===== config.mk =====
export PLATFORM = ihp-sg13g2
export DESIGN_NAME = sdram_burst_dp
export DESIGN_NICKNAME = d
export VERILOG_FILES = /design/src/rtl/sdram_burst_dp.sv
export SDC_FILE = /design/constraint.sdc
export NUM_CORES = 1
export LEC_CHECK = 0
export BUFFER_PORTS_ARGS = -buffer_cell sg13g2_buf_2
export CAP_MARGIN = 10
export CORE_ASPECT_RATIO = 1.2
export CORE_MARGIN = 20
export CORE_UTILIZATION = 50
export CTS_CLUSTER_DIAMETER = 50
export DETAILED_ROUTE_END_ITERATION = 8
export PLACE_DENSITY = 0.89
export SYNTH_ARGS = -nofsm -noshare
export SYNTH_HDL_FRONTEND = slang
export SYNTH_SLANG_ARGS = --single-unit

===== constraint.sdc =====
create_clock -name clk0_2x -period 1.84 [get_ports clk0_2x]
set_clock_uncertainty 0.15 [all_clocks]
set_input_delay 0.368 -clock clk0_2x [delete_from_list [all_inputs] [get_ports clk0_2x]]
set_output_delay 0.368 -clock clk0_2x [all_outputs]
set_load 0.02 [all_outputs]

===== src/rtl/sdram_burst_dp.sv =====
// Burst data sequencer for the SDRAM data port: drives oe/datain2 for write bursts and
// returns CAS-delayed read words from sdram_in as a valid-qualified stream.
module sdram_burst_dp #(
  parameter int data_size = 32,
  parameter int max_burst = 8
) (
  input  logic                 clk0_2x,
  input  logic                 reset_n,
  input  logic                 wr_start,
  input  logic                 rd_start,
  input  logic [3:0]           burst_len,
  input  logic [1:0]           cas_lat,
  input  logic [data_size-1:0] wr_data,
  output logic                 wr_ack,
  output logic                 oe,
  output logic [data_size-1:0] datain2,
  input  logic [data_size-1:0] sdram_in,
  output logic [data_size-1:0] rd_data,
  output logic                 rd_valid,
  output logic                 busy,
  output logic                 done
);

  typedef enum logic [2:0] {IDLE, WRITE, RD_WAIT, READ, DONE} state_t;

  state_t     state, state_nxt;
  logic [3:0] cnt, cnt_nxt;
  logic [1:0] wait_cnt, wait_nxt;
  logic       wr_ack_nxt, oe_nxt, rd_valid_nxt, busy_nxt, done_nxt;
  logic       capture_wr, capture_rd;
  logic [3:0] len_eff;
  logic [1:0] lat_eff;

  assign len_eff = (burst_len == 4'd0) ? 4'(max_burst) : burst_len;
  assign lat_eff = (cas_lat == 2'd3) ? 2'd3 : 2'd2;

  // busy is registered, so it also covers the done cycle and blocks a start there.
  always_comb begin
    state_nxt    = state;
    cnt_nxt      = cnt;
    wait_nxt     = wait_cnt;
    wr_ack_nxt   = 1'b0;
    oe_nxt       = 1'b0;
    rd_valid_nxt = 1'b0;
    done_nxt     = 1'b0;
    busy_nxt     = (state != IDLE);
    capture_wr   = 1'b0;
    capture_rd   = 1'b0;
    case (state)
      IDLE: begin
        if (!busy) begin
          if (wr_start) begin
            state_nxt  = WRITE;
            cnt_nxt    = len_eff;
            wr_ack_nxt = 1'b1;
          end else if (rd_start) begin
            state_nxt = RD_WAIT;
            cnt_nxt   = len_eff;
            wait_nxt  = lat_eff;
          end
        end
      end
      WRITE: begin
        oe_nxt     = 1'b1;
        capture_wr = 1'b1;
        cnt_nxt    = cnt - 4'd1;
        if (cnt == 4'd1) begin
          state_nxt = DONE;
        end else begin
          wr_ack_nxt = 1'b1;
        end
      end
      RD_WAIT: begin
        if (wait_cnt == 2'd0) begin
          state_nxt = READ;
        end else begin
          wait_nxt = wait_cnt - 2'd1;
        end
      end
      READ: begin
        rd_valid_nxt = 1'b1;
        capture_rd   = 1'b1;
        cnt_nxt      = cnt - 4'd1;
        if (cnt == 4'd1) begin
          state_nxt = DONE;
        end
      end
      DONE: begin
        done_nxt  = 1'b1;
        state_nxt = IDLE;
      end
      default: begin
        state_nxt = IDLE;
      end
    endcase
  end

  always_ff @(posedge clk0_2x or negedge reset_n) begin
    if (!reset_n) begin
      state    <= IDLE;
      cnt      <= 4'd0;
      wait_cnt <= 2'd0;
      wr_ack   <= 1'b0;
      oe       <= 1'b0;
      rd_valid <= 1'b0;
      busy     <= 1'b0;
      done     <= 1'b0;
      datain2  <= '0;
      rd_data  <= '0;
    end else begin
      state    <= state_nxt;
      cnt      <= cnt_nxt;
      wait_cnt <= wait_nxt;
      wr_ack   <= wr_ack_nxt;
      oe       <= oe_nxt;
      rd_valid <= rd_valid_nxt;
      busy     <= busy_nxt;
      done     <= done_nxt;
      if (capture_wr) begin
        datain2 <= wr_data;
      end
      if (capture_rd) begin
        rd_data <= sdram_in;
      end
    end
  end

endmodule


==> impl_metrics.prom, run 1 <==
# TYPE chip_impl_metric gauge
chip_impl_info{name="status",value="finished, violations left"} 1
chip_impl_info{name="violated_checks",value="fanout limit"} 1
chip_impl_metric{name="clk_path_buf_depth",unit=""} 2
chip_impl_metric{name="detailedRoute.firstIterationViolations",unit=""} 63
chip_impl_metric{name="crit_buf_inv",unit=""} 2
chip_impl_metric{name="slew_headroom",unit="%"} 87.3
chip_impl_metric{name="final-max-slew-violation-count",unit=""} 0
chip_impl_metric{name="die_w",unit="um"} 139
chip_impl_metric{name="timing.critical_path.arrival",unit="ns"} 1.43
chip_impl_metric{name="fin_tns_setup",unit="ns"} 0
chip_impl_metric{name="antenna_found_initial",unit=""} 0
chip_impl_metric{name="p_per_area",unit="nW/um2"} 955
chip_impl_metric{name="clk_pin_slew",unit="ns"} 0.03
chip_impl_metric{name="setup-violations-final",unit=""} 0
chip_impl_metric{name="placed_area",unit="um2"} 7090
chip_impl_info{name="crit_type",value="flip-flop to flip-flop"} 1
chip_impl_metric{name="placementRows",unit=""} 30
chip_impl_metric{name="cts_made_buffers",unit=""} 17
chip_impl_metric{name="rrSetupSlack",unit="ns"} 0.47
chip_impl_metric{name="drc",unit=""} 0
chip_impl_metric{name="timing.critical_path.fanout_max",unit=""} 8
chip_impl_metric{name="synthToLayoutAreaGrowth",unit="%"} 27.1
chip_impl_info{name="rr_endpoint",value="datain2[3]"} 1
chip_impl_metric{name="grt_start_max_net_pins",unit=""} 17
chip_impl_info{name="worstSetupStartpointType",value="flip-flop"} 1
chip_impl_metric{name="globalRoute.totalOverflow",unit=""} 0
chip_impl_metric{name="wl_per_cell",unit="um"} 30.7
chip_impl_info{name="worst_setup_path_end_kind",value="flip-flop"} 1
chip_impl_metric{name="post-dp-hpwl",unit="um"} 9970
chip_impl_metric{name="worst_ir_drop_vdd",unit="mV"} 7.62
chip_impl_metric{name="dr_total_vias",unit=""} 2185
chip_impl_metric{name="syn-instance-count",unit=""} 216
chip_impl_metric{name="multi_input_area",unit="um2"} 1720
chip_impl_metric{name="routed_via_density",unit=""} 5.55
chip_impl_metric{name="track_usage",unit="%"} 7.51
chip_impl_info{name="cts_root_buf",value="sg13g2_buf_4"} 1
chip_impl_metric{name="worst_ep_required_time",unit="ns"} 1.90
chip_impl_metric{name="layout.nets",unit=""} 468
chip_impl_metric{name="final_core_util",unit="%"} 66.8
chip_impl_metric{name="final_antenna_net_count",unit=""} 0
chip_impl_metric{name="place_ws",unit="ns"} 0.471
chip_impl_metric{name="pin_count",unit=""} 143
chip_impl_metric{name="worst_skew_pair_latency",unit="ns"} 0.33
chip_impl_metric{name="fanout_violations",unit=""} 1
chip_impl_metric{name="drv.max_cap_violation_count",unit=""} 0
chip_impl_metric{name="finalHoldViolCount",unit=""} 0
chip_impl_info{name="rr_startpoint",value="state[2]"} 1
chip_impl_info{name="tritoncts",value="done"} 1
chip_impl_metric{name="synth.avg_cell_area",unit="um2"} 27.3
chip_impl_metric{name="synth.ff_latch_count",unit=""} 78
chip_impl_metric{name="core",unit="um2"} 11200
chip_impl_metric{name="cts_hold_buffers",unit=""} 0
chip_impl_metric{name="synth_top_area_share",unit="%"} 64.8
chip_impl_metric{name="period_share",unit="%"} 74.3
chip_impl_metric{name="synth.net_count",unit=""} 290
chip_impl_info{name="ys_dominant_reg_cell",value="sg13g2_dfrbpq_1"} 1
chip_impl_metric{name="drt_wl_total",unit="um"} 12100
chip_impl_metric{name="r2r_cell_count",unit=""} 5
chip_impl_info{name="setup.worst_path.start",value="state[2]"} 1
chip_impl_metric{name="first_global_vias",unit=""} 2446
chip_impl_metric{name="filler_cells_inserted",unit=""} 479
chip_impl_metric{name="chipHeight",unit="um"} 159
chip_impl_metric{name="timing.critical_path.depth",unit=""} 5
chip_impl_info{name="cp_top_family",value="buffers and inverters"} 1
chip_impl_info{name="worst_path_max_delay_cell",value="sg13g2_dfrbpq_1"} 1
chip_impl_metric{name="static-leakage-power",unit="uW"} 0.298
chip_impl_metric{name="yosys_warnings",unit=""} 1
chip_impl_metric{name="io_buffers",unit=""} 142
chip_impl_metric{name="layout.cell_area.non_filler",unit="um2"} 7490
chip_impl_metric{name="synth.lib_cells_used.distinct",unit=""} 26
chip_impl_metric{name="post_cts_resized",unit=""} 0
chip_impl_metric{name="syn-cell-area",unit="um2"} 5890
chip_impl_info{name="leading_post_synthesis_cells_by_cell_area",value="sg13g2_dfrbpq_1 (65%), sg13g2_mux2_1 (20%), sg13g2_buf_16 (3.1%)"} 1
chip_impl_info{name="end_point_of_the_critical_path",value="datain2[3]"} 1
chip_impl_info{name="series_of_cell_instances_along_the_critical_path",value="nor2b_2, and2_1, buf_1, buf_2, mux2_1"} 1
chip_impl_metric{name="initial_utilization",unit="%"} 52.6
chip_impl_metric{name="worst_path_largest_cell_delay",unit="ns"} 0.25
chip_impl_metric{name="postcts_setup_bufs",unit=""} 0
chip_impl_metric{name="final_worst_path_setup_slack",unit="ns"} 0.473
chip_impl_metric{name="final_layout_size_suffix_gt1_share",unit="%"} 42.9
chip_impl_metric{name="detailed_routing_iterations_pass_1",unit=""} 4
chip_impl_metric{name="seqCellArea",unit="um2"} 3820
chip_impl_metric{name="diodes",unit=""} 0
chip_impl_metric{name="tightestPinTransition",unit="ns"} 0.319
chip_impl_metric{name="globalplace.congestion",unit=""} 0.577
chip_impl_info{name="worstHoldPathType",value="input port to flip-flop"} 1
chip_impl_metric{name="count_of_h_tree_levels_built_during_cts",unit=""} 4
chip_impl_metric{name="clkSinkCount",unit=""} 78
chip_impl_info{name="rsz0062_at_grt",value="false"} 1
chip_impl_metric{name="grt_pass1_wl",unit="um"} 18000
chip_impl_metric{name="fmax",unit="GHz"} 0.732
chip_impl_metric{name="tap_cells",unit=""} 0
chip_impl_metric{name="period_needed",unit="ns"} 1.37
chip_impl_metric{name="dieArea",unit="um2"} 22100
chip_impl_info{name="synth_largest_area_cell",value="sg13g2_dfrbpq_1"} 1
chip_impl_metric{name="ys_seq_area_share",unit="%"} 64.8
-- cell usage after synthesis (2+ instances only) --
library cell,instances
sg13g2_a21o_1,3
sg13g2_a21oi_1,3
sg13g2_a221oi_1,3
sg13g2_a22oi_1,3
sg13g2_and2_1,5
sg13g2_buf_16,4
sg13g2_buf_8,5
sg13g2_dfrbpq_1,78
sg13g2_inv_1,9
sg13g2_mux2_1,66
sg13g2_nand2_1,2
sg13g2_nand2b_1,2
sg13g2_nand3_1,4
sg13g2_nor2_1,7
sg13g2_nor2b_1,2
sg13g2_nor3_1,4
sg13g2_o21ai_1,6
sg13g2_or2_1,2
-- power by group --
group | total [uW] | internal, uW | switching (uW)
sequential | 3740 | 3440 | 294
combinational | 2350 | 1200 | 1150
clock | 1070 | 657 | 412
total | 7150 | 5300 | 1850
-- metal layers --
layer   share of wire (%)  GRT usage (%)  wire, um
Metal5                  0              0         0
Metal4               0.91              0       110
Metal3                 45           11.7      5400
Metal2                 54           19.2      6600
-- worst min path at each step --
stage / cells after the start / to / from / slack (ns)
after floorplan: 2 / cnt[3] / cnt[3] / 0.12
after global placement: 2 / cnt[3] / cnt[3] / 0.15
after detailed placement: 2 / cnt[3] / cnt[3] / 0.15
after CTS: 2 / rd_data[9] / sdram_in[9] / 0.07
after global routing: 2 / datain2[6] / wr_data[6] / 0.05
final: 2 / datain2[5] / wr_data[5] / 0.08
-- kinds of logic (layout without fill, tap and decap cells) --
kind of cell           Yosys count  after routing  synth area share, %
flip-flops                      78             78                 64.8
multiplexers                    66             66                 20.3
AO/OA/AOI/OAI                   18             18                 3.32
AND/OR/NAND/NOR                 35             35                 5.48
buffers and inverters           19            197                 6.03
-- stage by stage --
stage / std cells / hold slack [ns] / power [uW]
final: 394 / 0.0785 / 7150
after CTS: 394 / 0.0676 / 7220
after floorplan: 216 / 0.123 / 5430
after global routing: 394 / 0.0506 / 7470
after global placement: 375 / 0.147 / 6050
after detailed placement: 375 / 0.146 / 6130
-- worst reg2reg max path: cells and delay by family, from the launching register on --
family        cells  stage delay (ns)
simple gates      2             0.33
buf+inv           2             0.34
mux               1             0.19
flops             1             0.25
-- sequential cells by signal (all words and copies together), names as in the netlist --
name,flops
cnt,4
datain2,32
wr_ack,1
done,1
wait_cnt,2
busy,1
state,3
oe,1
rd_valid,1
rd_data,32
-- layout by cell type, fill, tap and decap left out, types with 2 or more instances in the layout --
cell type        Yosys  routed
sg13g2_o21ai_1       6       6
sg13g2_nor2b_1       2       2
sg13g2_a221oi_1      3       3
sg13g2_nand2_1       2       2
sg13g2_dfrbpq_1     78      78
sg13g2_nand3_1       4       4
sg13g2_buf_1         0      21
sg13g2_a21oi_1       3       3
sg13g2_a22oi_1       3       3
sg13g2_or2_1         2       2
sg13g2_mux2_1       66      66
sg13g2_nor2_1        7       7
sg13g2_nor3_1        4       4
sg13g2_and2_1        5       5
sg13g2_inv_1         9      11
sg13g2_buf_2         0     146
sg13g2_buf_4         0       2
sg13g2_nand2b_1      2       2
sg13g2_buf_8         5      16
sg13g2_a21o_1        3       3
-- layout make-up --
type | instances | share of cell area [%]
clock buffer | 17 | 5.23
clock inverter | 2 | 0.145
inverter | 10 | 0.751
multi-input combinational | 119 | 22.9
sequential | 78 | 51.0
timing repair buffer | 168 | 19.9
(Power assumes the default switching activity.)
==> run 2: changes to the inputs <==
- CORE_UTILIZATION: 50 -> 44
- PLACE_DENSITY: 0.89 -> 0.83
- clock period: 1.84 -> 1.25 ns (I/O delays scaled with it)
==> run 2 against run 1 <==
Against the previous run: the flow still finishes with violations (fanout limit); wire length up 19%; clock-buffer cell count unchanged; first-iteration DRC count up 110%; cell area up 15%; flip-flop and latch count unchanged; combinational power up 57%; final cell count up 18%; via count up 15%; clock power up 47%; non-clock buffer count up 69.
==> impl_metrics.prom, run 2 (synthesized netlist as in run 1, its figures left out) <==
# TYPE chip_impl_metric gauge
chip_impl_metric{name="period_needed",unit="ns"} 1.19
chip_impl_metric{name="r2r_cell_count",unit=""} 5
chip_impl_info{name="rsz0062_at_grt",value="false"} 1
chip_impl_info{name="commonest_cells_after_routing_fill_and_taps_aside",value="sg13g2_buf_2 (151), sg13g2_dfrbpq_1 (78), sg13g2_mux2_1 (66), sg13g2_dlygate4sd3_1 (65), sg13g2_buf_8 (17)"} 1
chip_impl_metric{name="tap_cells",unit=""} 0
chip_impl_metric{name="wl_per_cell",unit="um"} 31.0
chip_impl_metric{name="synthToLayoutAreaGrowth",unit="%"} 46.4
chip_impl_metric{name="worst_path_largest_cell_delay",unit="ns"} 0.20
chip_impl_metric{name="grt_pass1_wl",unit="um"} 21400
chip_impl_metric{name="final_core_util",unit="%"} 67.8
chip_impl_metric{name="hold-path-cell-count",unit=""} 3
chip_impl_metric{name="postcts_setup_bufs",unit=""} 0
chip_impl_metric{name="routed_via_density",unit=""} 5.45
chip_impl_metric{name="setup-violations-final",unit=""} 0
chip_impl_metric{name="finalHoldViolCount",unit=""} 0
chip_impl_metric{name="post_layout_nonfiller_instances",unit=""} 463
chip_impl_info{name="worst_setup_path_end_kind",value="flip-flop"} 1
chip_impl_metric{name="timing.critical_path.fanout_max",unit=""} 8
chip_impl_metric{name="io_buffers",unit=""} 142
chip_impl_metric{name="tightestPinTransition",unit="ns"} 0.339
chip_impl_metric{name="period_share",unit="%"} 95.3
chip_impl_metric{name="chipHeight",unit="um"} 167
chip_impl_metric{name="layout.nets",unit=""} 537
chip_impl_info{name="final_common_cell",value="sg13g2_buf_2"} 1
chip_impl_metric{name="diodes",unit=""} 0
chip_impl_info{name="crit_type",value="flip-flop to flip-flop"} 1
chip_impl_metric{name="globalplace.congestion",unit=""} 0.590
chip_impl_metric{name="drc",unit=""} 0
chip_impl_info{name="worstSetupStartpointType",value="flip-flop"} 1
chip_impl_metric{name="clkSinkCount",unit=""} 78
chip_impl_metric{name="final-max-slew-violation-count",unit=""} 0
chip_impl_metric{name="globalRoute.totalOverflow",unit=""} 0
chip_impl_info{name="status",value="finished, violations left"} 1
chip_impl_metric{name="slew_headroom",unit="%"} 86.5
chip_impl_info{name="violated_checks",value="fanout limit"} 1
chip_impl_metric{name="detailedRoute.firstIterationViolations",unit=""} 134
chip_impl_metric{name="detailed_routing_iterations_pass_1",unit=""} 4
chip_impl_metric{name="wl_metal4",unit="um"} 191
chip_impl_metric{name="dieArea",unit="um2"} 24300
chip_impl_info{name="cts_root_buf",value="sg13g2_buf_4"} 1
chip_impl_info{name="largest_registers",value="datain2 x32, rd_data x32, cnt x4"} 1
chip_impl_metric{name="seqCellArea",unit="um2"} 3820
chip_impl_metric{name="count_of_h_tree_levels_built_during_cts",unit=""} 4
chip_impl_metric{name="worst_ir_drop_vdd",unit="mV"} 10.3
chip_impl_metric{name="multi_input_area",unit="um2"} 1720
chip_impl_metric{name="filler_cells_inserted",unit=""} 537
chip_impl_metric{name="fin_tns_setup",unit="ns"} 0
chip_impl_metric{name="antenna_found_initial",unit=""} 0
chip_impl_metric{name="clk_pin_slew",unit="ns"} 0.03
chip_impl_metric{name="grt_start_max_net_pins",unit=""} 17
chip_impl_info{name="tritoncts",value="done"} 1
chip_impl_metric{name="drv.max_cap_violation_count",unit=""} 0
chip_impl_info{name="series_of_cell_instances_along_the_critical_path",value="nor2b_2, and2_1, buf_8, buf_4, mux2_1"} 1
chip_impl_metric{name="drt_wl_total",unit="um"} 14400
chip_impl_metric{name="final_antenna_net_count",unit=""} 0
chip_impl_metric{name="die_w",unit="um"} 146
chip_impl_metric{name="placementRows",unit=""} 32
chip_impl_metric{name="placed_cells",unit=""} 379
chip_impl_metric{name="cts_made_buffers",unit=""} 17
chip_impl_metric{name="timing.critical_path.arrival",unit="ns"} 1.25
chip_impl_metric{name="final_layout_size_suffix_gt1_share",unit="%"} 38.4
chip_impl_info{name="worst_path_max_delay_cell",value="sg13g2_dfrbpq_1"} 1
chip_impl_metric{name="rrSetupSlack",unit="ns"} 0.06
chip_impl_metric{name="fmax",unit="GHz"} 0.839
chip_impl_metric{name="pin_count",unit=""} 143
chip_impl_metric{name="core",unit="um2"} 12700
chip_impl_metric{name="track_usage",unit="%"} 8.15
chip_impl_metric{name="post-dp-hpwl",unit="um"} 10100
chip_impl_metric{name="static-leakage-power",unit="uW"} 0.344
chip_impl_metric{name="first_global_vias",unit=""} 2711
chip_impl_info{name="worstHoldPathType",value="input port to flip-flop"} 1
chip_impl_metric{name="dr_total_vias",unit=""} 2523
chip_impl_metric{name="worst_skew_pair_latency",unit="ns"} 0.33
chip_impl_metric{name="metal3WireLength",unit="um"} 5760
chip_impl_metric{name="finalPower",unit="uW"} 10800
chip_impl_metric{name="worst_ep_required_time",unit="ns"} 1.31
chip_impl_metric{name="initial_utilization",unit="%"} 46.3
chip_impl_metric{name="fanout_violations",unit=""} 1
chip_impl_metric{name="sum_of_routed_wire_segments_on_metal2",unit="um"} 8400
chip_impl_metric{name="p_per_area",unit="nW/um2"} 1250
chip_impl_metric{name="clk_path_buf_depth",unit=""} 2
run 2: cell types whose count changed in the layout (fill, tap and decap cells not counted), sizes merged:
cell and delta:
buf +4, dlygate4sd3 +65
run 2: layout make-up:
cell class | count | share of cell area, %
clock buffer | 17 | 4.54
multi-input combinational | 119 | 19.9
inverter | 10 | 0.652
timing repair buffer | 237 | 30.5
sequential | 78 | 44.3
clock inverter | 2 | 0.126
run 2: report_power, final:
part | internal [uW] | switching [uW] | total (uW)
clock network | 967 | 604 | 1570
logic | 1920 | 1780 | 3700
registers | 5070 | 444 | 5510
total | 7960 | 2830 | 10800
run 2: critical path, delay by kind of cell, from the launching register on:
kind	cells	cell delay [ns]
DFF	1	0.20
buffers and inverters	2	0.23
muxes	1	0.18
and+or+nand+nor	2	0.32
run 2: path summary, 6_finish.rpt:
path / startpoint / endpoint
setup / recovery: state[0] / datain2[16]
max in group asynchronous: reset_n / datain2[9]
min in group asynchronous: reset_n / datain2[3]
setup reg to reg: state[0] / datain2[16]
hold / removal: burst_len[2] / cnt[2]
hold reg to reg: cnt[3] / cnt[3]
run 2: routing by layer:
| layer | share of wire (%) | vias to the layer above | global-route usage (%) |
|---|---|---|---|
| Metal1 | - | 1315 | - |
| Metal3 | 40 | 33 | 11.7 |
| Metal5 | 0 | - | 0 |
| Metal2 | 59 | 1175 | 22.1 |
| Metal4 | 1.3 | 0 | 0.113 |
run 2: per-stage QoR:
stage	worst slack [ns]	hold slack, ns	cell area [um2]
2_1_floorplan	0.149	0.123	5890
3_3_place_gp	0.0846	0.148	7150
3_5_place_dp	0.0362	0.144	7150
4_1_cts	0.0266	0.00708	8600
5_1_grt	0.00792	0.0279	8630
6_report	0.0584	0.0337	8630
run 2: timing repair:
action                                  CTS  global route
gates resized for setup                   0             3
hold endpoints to repair                 64             1
hold buffers                             64             1
endpoints found under the setup margin    0             8
==> run 3: changes to the inputs <==
- CORE_UTILIZATION: 44 -> 45
- CTS_BUF_LIST: unset -> sg13g2_buf_4
- PLACE_DENSITY: 0.83 -> 0.85
==> run 3 against run 2 <==
Against the previous run: the run still ends with fanout limit unresolved; clock power down 35%; maximum frequency up 0.43%; via count up 0.83%; total power down 4.8%; hold slack worse by 0.0044 ns; register-to-register slack about the same; first-iteration DRC count up 22%; critical path type unchanged.
==> impl_metrics.prom, run 3 (synthesized netlist as in run 1, its figures left out) <==
# TYPE chip_impl_metric gauge
chip_impl_metric{name="initial_utilization",unit="%"} 46.8
chip_impl_metric{name="wl_metal4",unit="um"} 382
chip_impl_info{name="worstHoldPathType",value="input port to flip-flop"} 1
chip_impl_info{name="final_common_cell",value="sg13g2_buf_2"} 1
chip_impl_metric{name="seq_power_share",unit="%"} 53.7
chip_impl_metric{name="tightestPinTransition",unit="ns"} 0.321
chip_impl_metric{name="sum_of_routed_wire_segments_on_metal2",unit="um"} 8170
chip_impl_metric{name="routed_via_density",unit=""} 5.62
chip_impl_info{name="violated_checks",value="fanout limit"} 1
chip_impl_metric{name="final_layout_size_suffix_gt1_share",unit="%"} 39.7
chip_impl_info{name="worstSetupStartpointType",value="flip-flop"} 1
chip_impl_metric{name="globalRoute.totalOverflow",unit=""} 0
chip_impl_metric{name="grt_pass1_wl",unit="um"} 18900
chip_impl_metric{name="layout.nets",unit=""} 527
chip_impl_info{name="crit_type",value="flip-flop to flip-flop"} 1
chip_impl_metric{name="timing.critical_path.arrival",unit="ns"} 1.20
chip_impl_metric{name="finalPower",unit="uW"} 10300
chip_impl_metric{name="chipHeight",unit="um"} 165
chip_impl_metric{name="final-max-slew-violation-count",unit=""} 0
chip_impl_metric{name="multi_input_area",unit="um2"} 1720
chip_impl_metric{name="final_antenna_net_count",unit=""} 0
chip_impl_metric{name="power_switching",unit="uW"} 2770
chip_impl_metric{name="worst_ir_drop_vdd",unit="mV"} 8.84
chip_impl_metric{name="internal-power",unit="uW"} 7500
chip_impl_metric{name="die_w",unit="um"} 144
chip_impl_metric{name="power.share.combinational",unit="%"} 36.3
chip_impl_metric{name="clk_pin_slew",unit="ns"} 0.04
chip_impl_metric{name="p_per_area",unit="nW/um2"} 1220
chip_impl_metric{name="detailedRoute.firstIterationViolations",unit=""} 164
chip_impl_metric{name="place_ws",unit="ns"} -0.0254
chip_impl_metric{name="grt_start_max_net_pins",unit=""} 17
chip_impl_metric{name="worst_skew_pair_latency",unit="ns"} 0.28
chip_impl_metric{name="period_needed",unit="ns"} 1.19
chip_impl_metric{name="metal3WireLength",unit="um"} 5710
chip_impl_metric{name="detailed_routing_iterations_pass_1",unit=""} 4
chip_impl_metric{name="final_worst_path_setup_slack",unit="ns"} 0.0635
chip_impl_metric{name="synthToLayoutAreaGrowth",unit="%"} 42.3
chip_impl_metric{name="fmax",unit="GHz"} 0.843
chip_impl_metric{name="tap_cells",unit=""} 0
chip_impl_info{name="largest_registers",value="datain2 x32, rd_data x32, cnt x4"} 1
chip_impl_metric{name="timing.critical_path.fanout_max",unit=""} 8
chip_impl_info{name="commonest_cells_after_routing_fill_and_taps_aside",value="sg13g2_buf_2 (148), sg13g2_dfrbpq_1 (78), sg13g2_mux2_1 (66), sg13g2_dlygate4sd3_1 (58), sg13g2_buf_4 (23)"} 1
chip_impl_metric{name="switch_share",unit="%"} 26.9
chip_impl_info{name="cts_root_buf",value="sg13g2_buf_4"} 1
chip_impl_metric{name="final_core_util",unit="%"} 66.6
chip_impl_metric{name="count_of_h_tree_levels_built_during_cts",unit=""} 4
chip_impl_metric{name="period_share",unit="%"} 94.9
chip_impl_metric{name="wl_per_cell",unit="um"} 31.5
chip_impl_metric{name="globalplace.congestion",unit=""} 0.594
chip_impl_metric{name="placed_cells",unit=""} 376
chip_impl_metric{name="drt_wl_total",unit="um"} 14300
chip_impl_metric{name="filler_cells_inserted",unit=""} 551
chip_impl_metric{name="cts_made_buffers",unit=""} 17
chip_impl_metric{name="antenna_found_initial",unit=""} 0
chip_impl_info{name="status",value="finished, violations left"} 1
chip_impl_metric{name="drv.max_cap_violation_count",unit=""} 0
chip_impl_metric{name="clkSinkCount",unit=""} 78
chip_impl_metric{name="dr_total_vias",unit=""} 2544
chip_impl_info{name="routed.top_layer",value="Metal4"} 1
chip_impl_metric{name="finalHoldViolCount",unit=""} 0
chip_impl_metric{name="seqCellArea",unit="um2"} 3820
chip_impl_info{name="tritoncts",value="done"} 1
chip_impl_metric{name="worst_ep_required_time",unit="ns"} 1.26
chip_impl_metric{name="pin_count",unit=""} 143
chip_impl_metric{name="p_clk_share",unit="%"} 10.0
chip_impl_metric{name="track_usage",unit="%"} 7.38
chip_impl_metric{name="setup-violations-final",unit=""} 0
chip_impl_metric{name="static-leakage-power",unit="uW"} 0.343
chip_impl_metric{name="fanout_violations",unit=""} 1
chip_impl_metric{name="core",unit="um2"} 12600
chip_impl_metric{name="first_global_vias",unit=""} 2557
chip_impl_metric{name="io_buffers",unit=""} 142
chip_impl_metric{name="slew_headroom",unit="%"} 87.2
chip_impl_metric{name="diodes",unit=""} 0
chip_impl_metric{name="clk_path_buf_depth",unit=""} 2
chip_impl_metric{name="placementRows",unit=""} 32
chip_impl_metric{name="dieArea",unit="um2"} 23900
chip_impl_info{name="rsz0062_at_grt",value="false"} 1
chip_impl_info{name="worst_setup_path_end_kind",value="flip-flop"} 1
chip_impl_metric{name="post_layout_nonfiller_instances",unit=""} 453
chip_impl_metric{name="post-dp-hpwl",unit="um"} 10000
chip_impl_metric{name="drc",unit=""} 0
==> run 3: changes by cell type in the layout (fill, tap and decap cells not counted) <==
cell | previous run | this run
sg13g2_and2_2 | 0 | 1
sg13g2_dlygate4sd3_1 | 65 | 58
sg13g2_and2_1 | 5 | 4
sg13g2_buf_1 | 16 | 12
sg13g2_buf_2 | 151 | 148
sg13g2_buf_8 | 17 | 3
sg13g2_buf_4 | 5 | 23
==> run 3: area by class of cell <==
type                    count  share of cell area [%]
clock buffers              17                    2.94
clock inverters             2                   0.130
inverters                  10                   0.671
multi-input cells         119                    20.5
flip-flops and latches     78                    45.6
repair buffers            227                    30.2
==> run 3: repair_timing <==
item | in CTS | in global routing
endpoints found under the hold margin | 23 | 35
gates resized for setup | 1 | 2
hold buffers | 23 | 35
setup endpoints to repair | 18 | 9
setup buffers | 0 | 0
==> run 3: worst paths after layout <==
path                              startpoint           to  slack [ns]  depth (start not counted)
worst max-delay path                state[0]  datain2[18]        0.06                          4
worst min-delay path            sdram_in[15]  rd_data[15]        0.03                          2
worst max register to register      state[0]  datain2[18]        0.06                          4
worst min register to register   datain2[11]  datain2[11]        0.17                          1
max in group asynchronous            reset_n  datain2[13]        0.58                          3
min in group asynchronous            reset_n  datain2[17]        0.06                          1
==> run 3: stage by stage <==
stage,TNS (ns),area [um2],hold slack [ns]
after floorplan,0,5890,0.123
after global placement,0,7170,0.148
after detailed placement,-0.165,7170,0.153
after CTS,0,7810,0.0000546
after global routing,0,8390,0.00544
final,0,8390,0.0293
==> run 3: power groups by stage <==
stage	logic [uW]	registers (uW)	clock network [uW]
after global routing	3980	5620	1150
after global placement	3490	5490	0
after floorplan	1940	6050	0
final	3730	5520	1020
after CTS	3640	5500	1050
after detailed placement	3570	5530	0
==> run 3: critical path: stages (launching register included) <==
cell             delay (ns)
sg13g2_dfrbpq_1        0.21
sg13g2_nor2b_2         0.16
sg13g2_and2_2          0.20
sg13g2_buf_4           0.16
sg13g2_mux2_1          0.18
==> run 3: per-layer routing <==
layer / global-route usage, % / vias to the layer above
Metal1: - / 1301
Metal2: 19.3 / 1193
Metal3: 11.4 / 50
Metal4: 0 / 0
Metal5: 0 / -
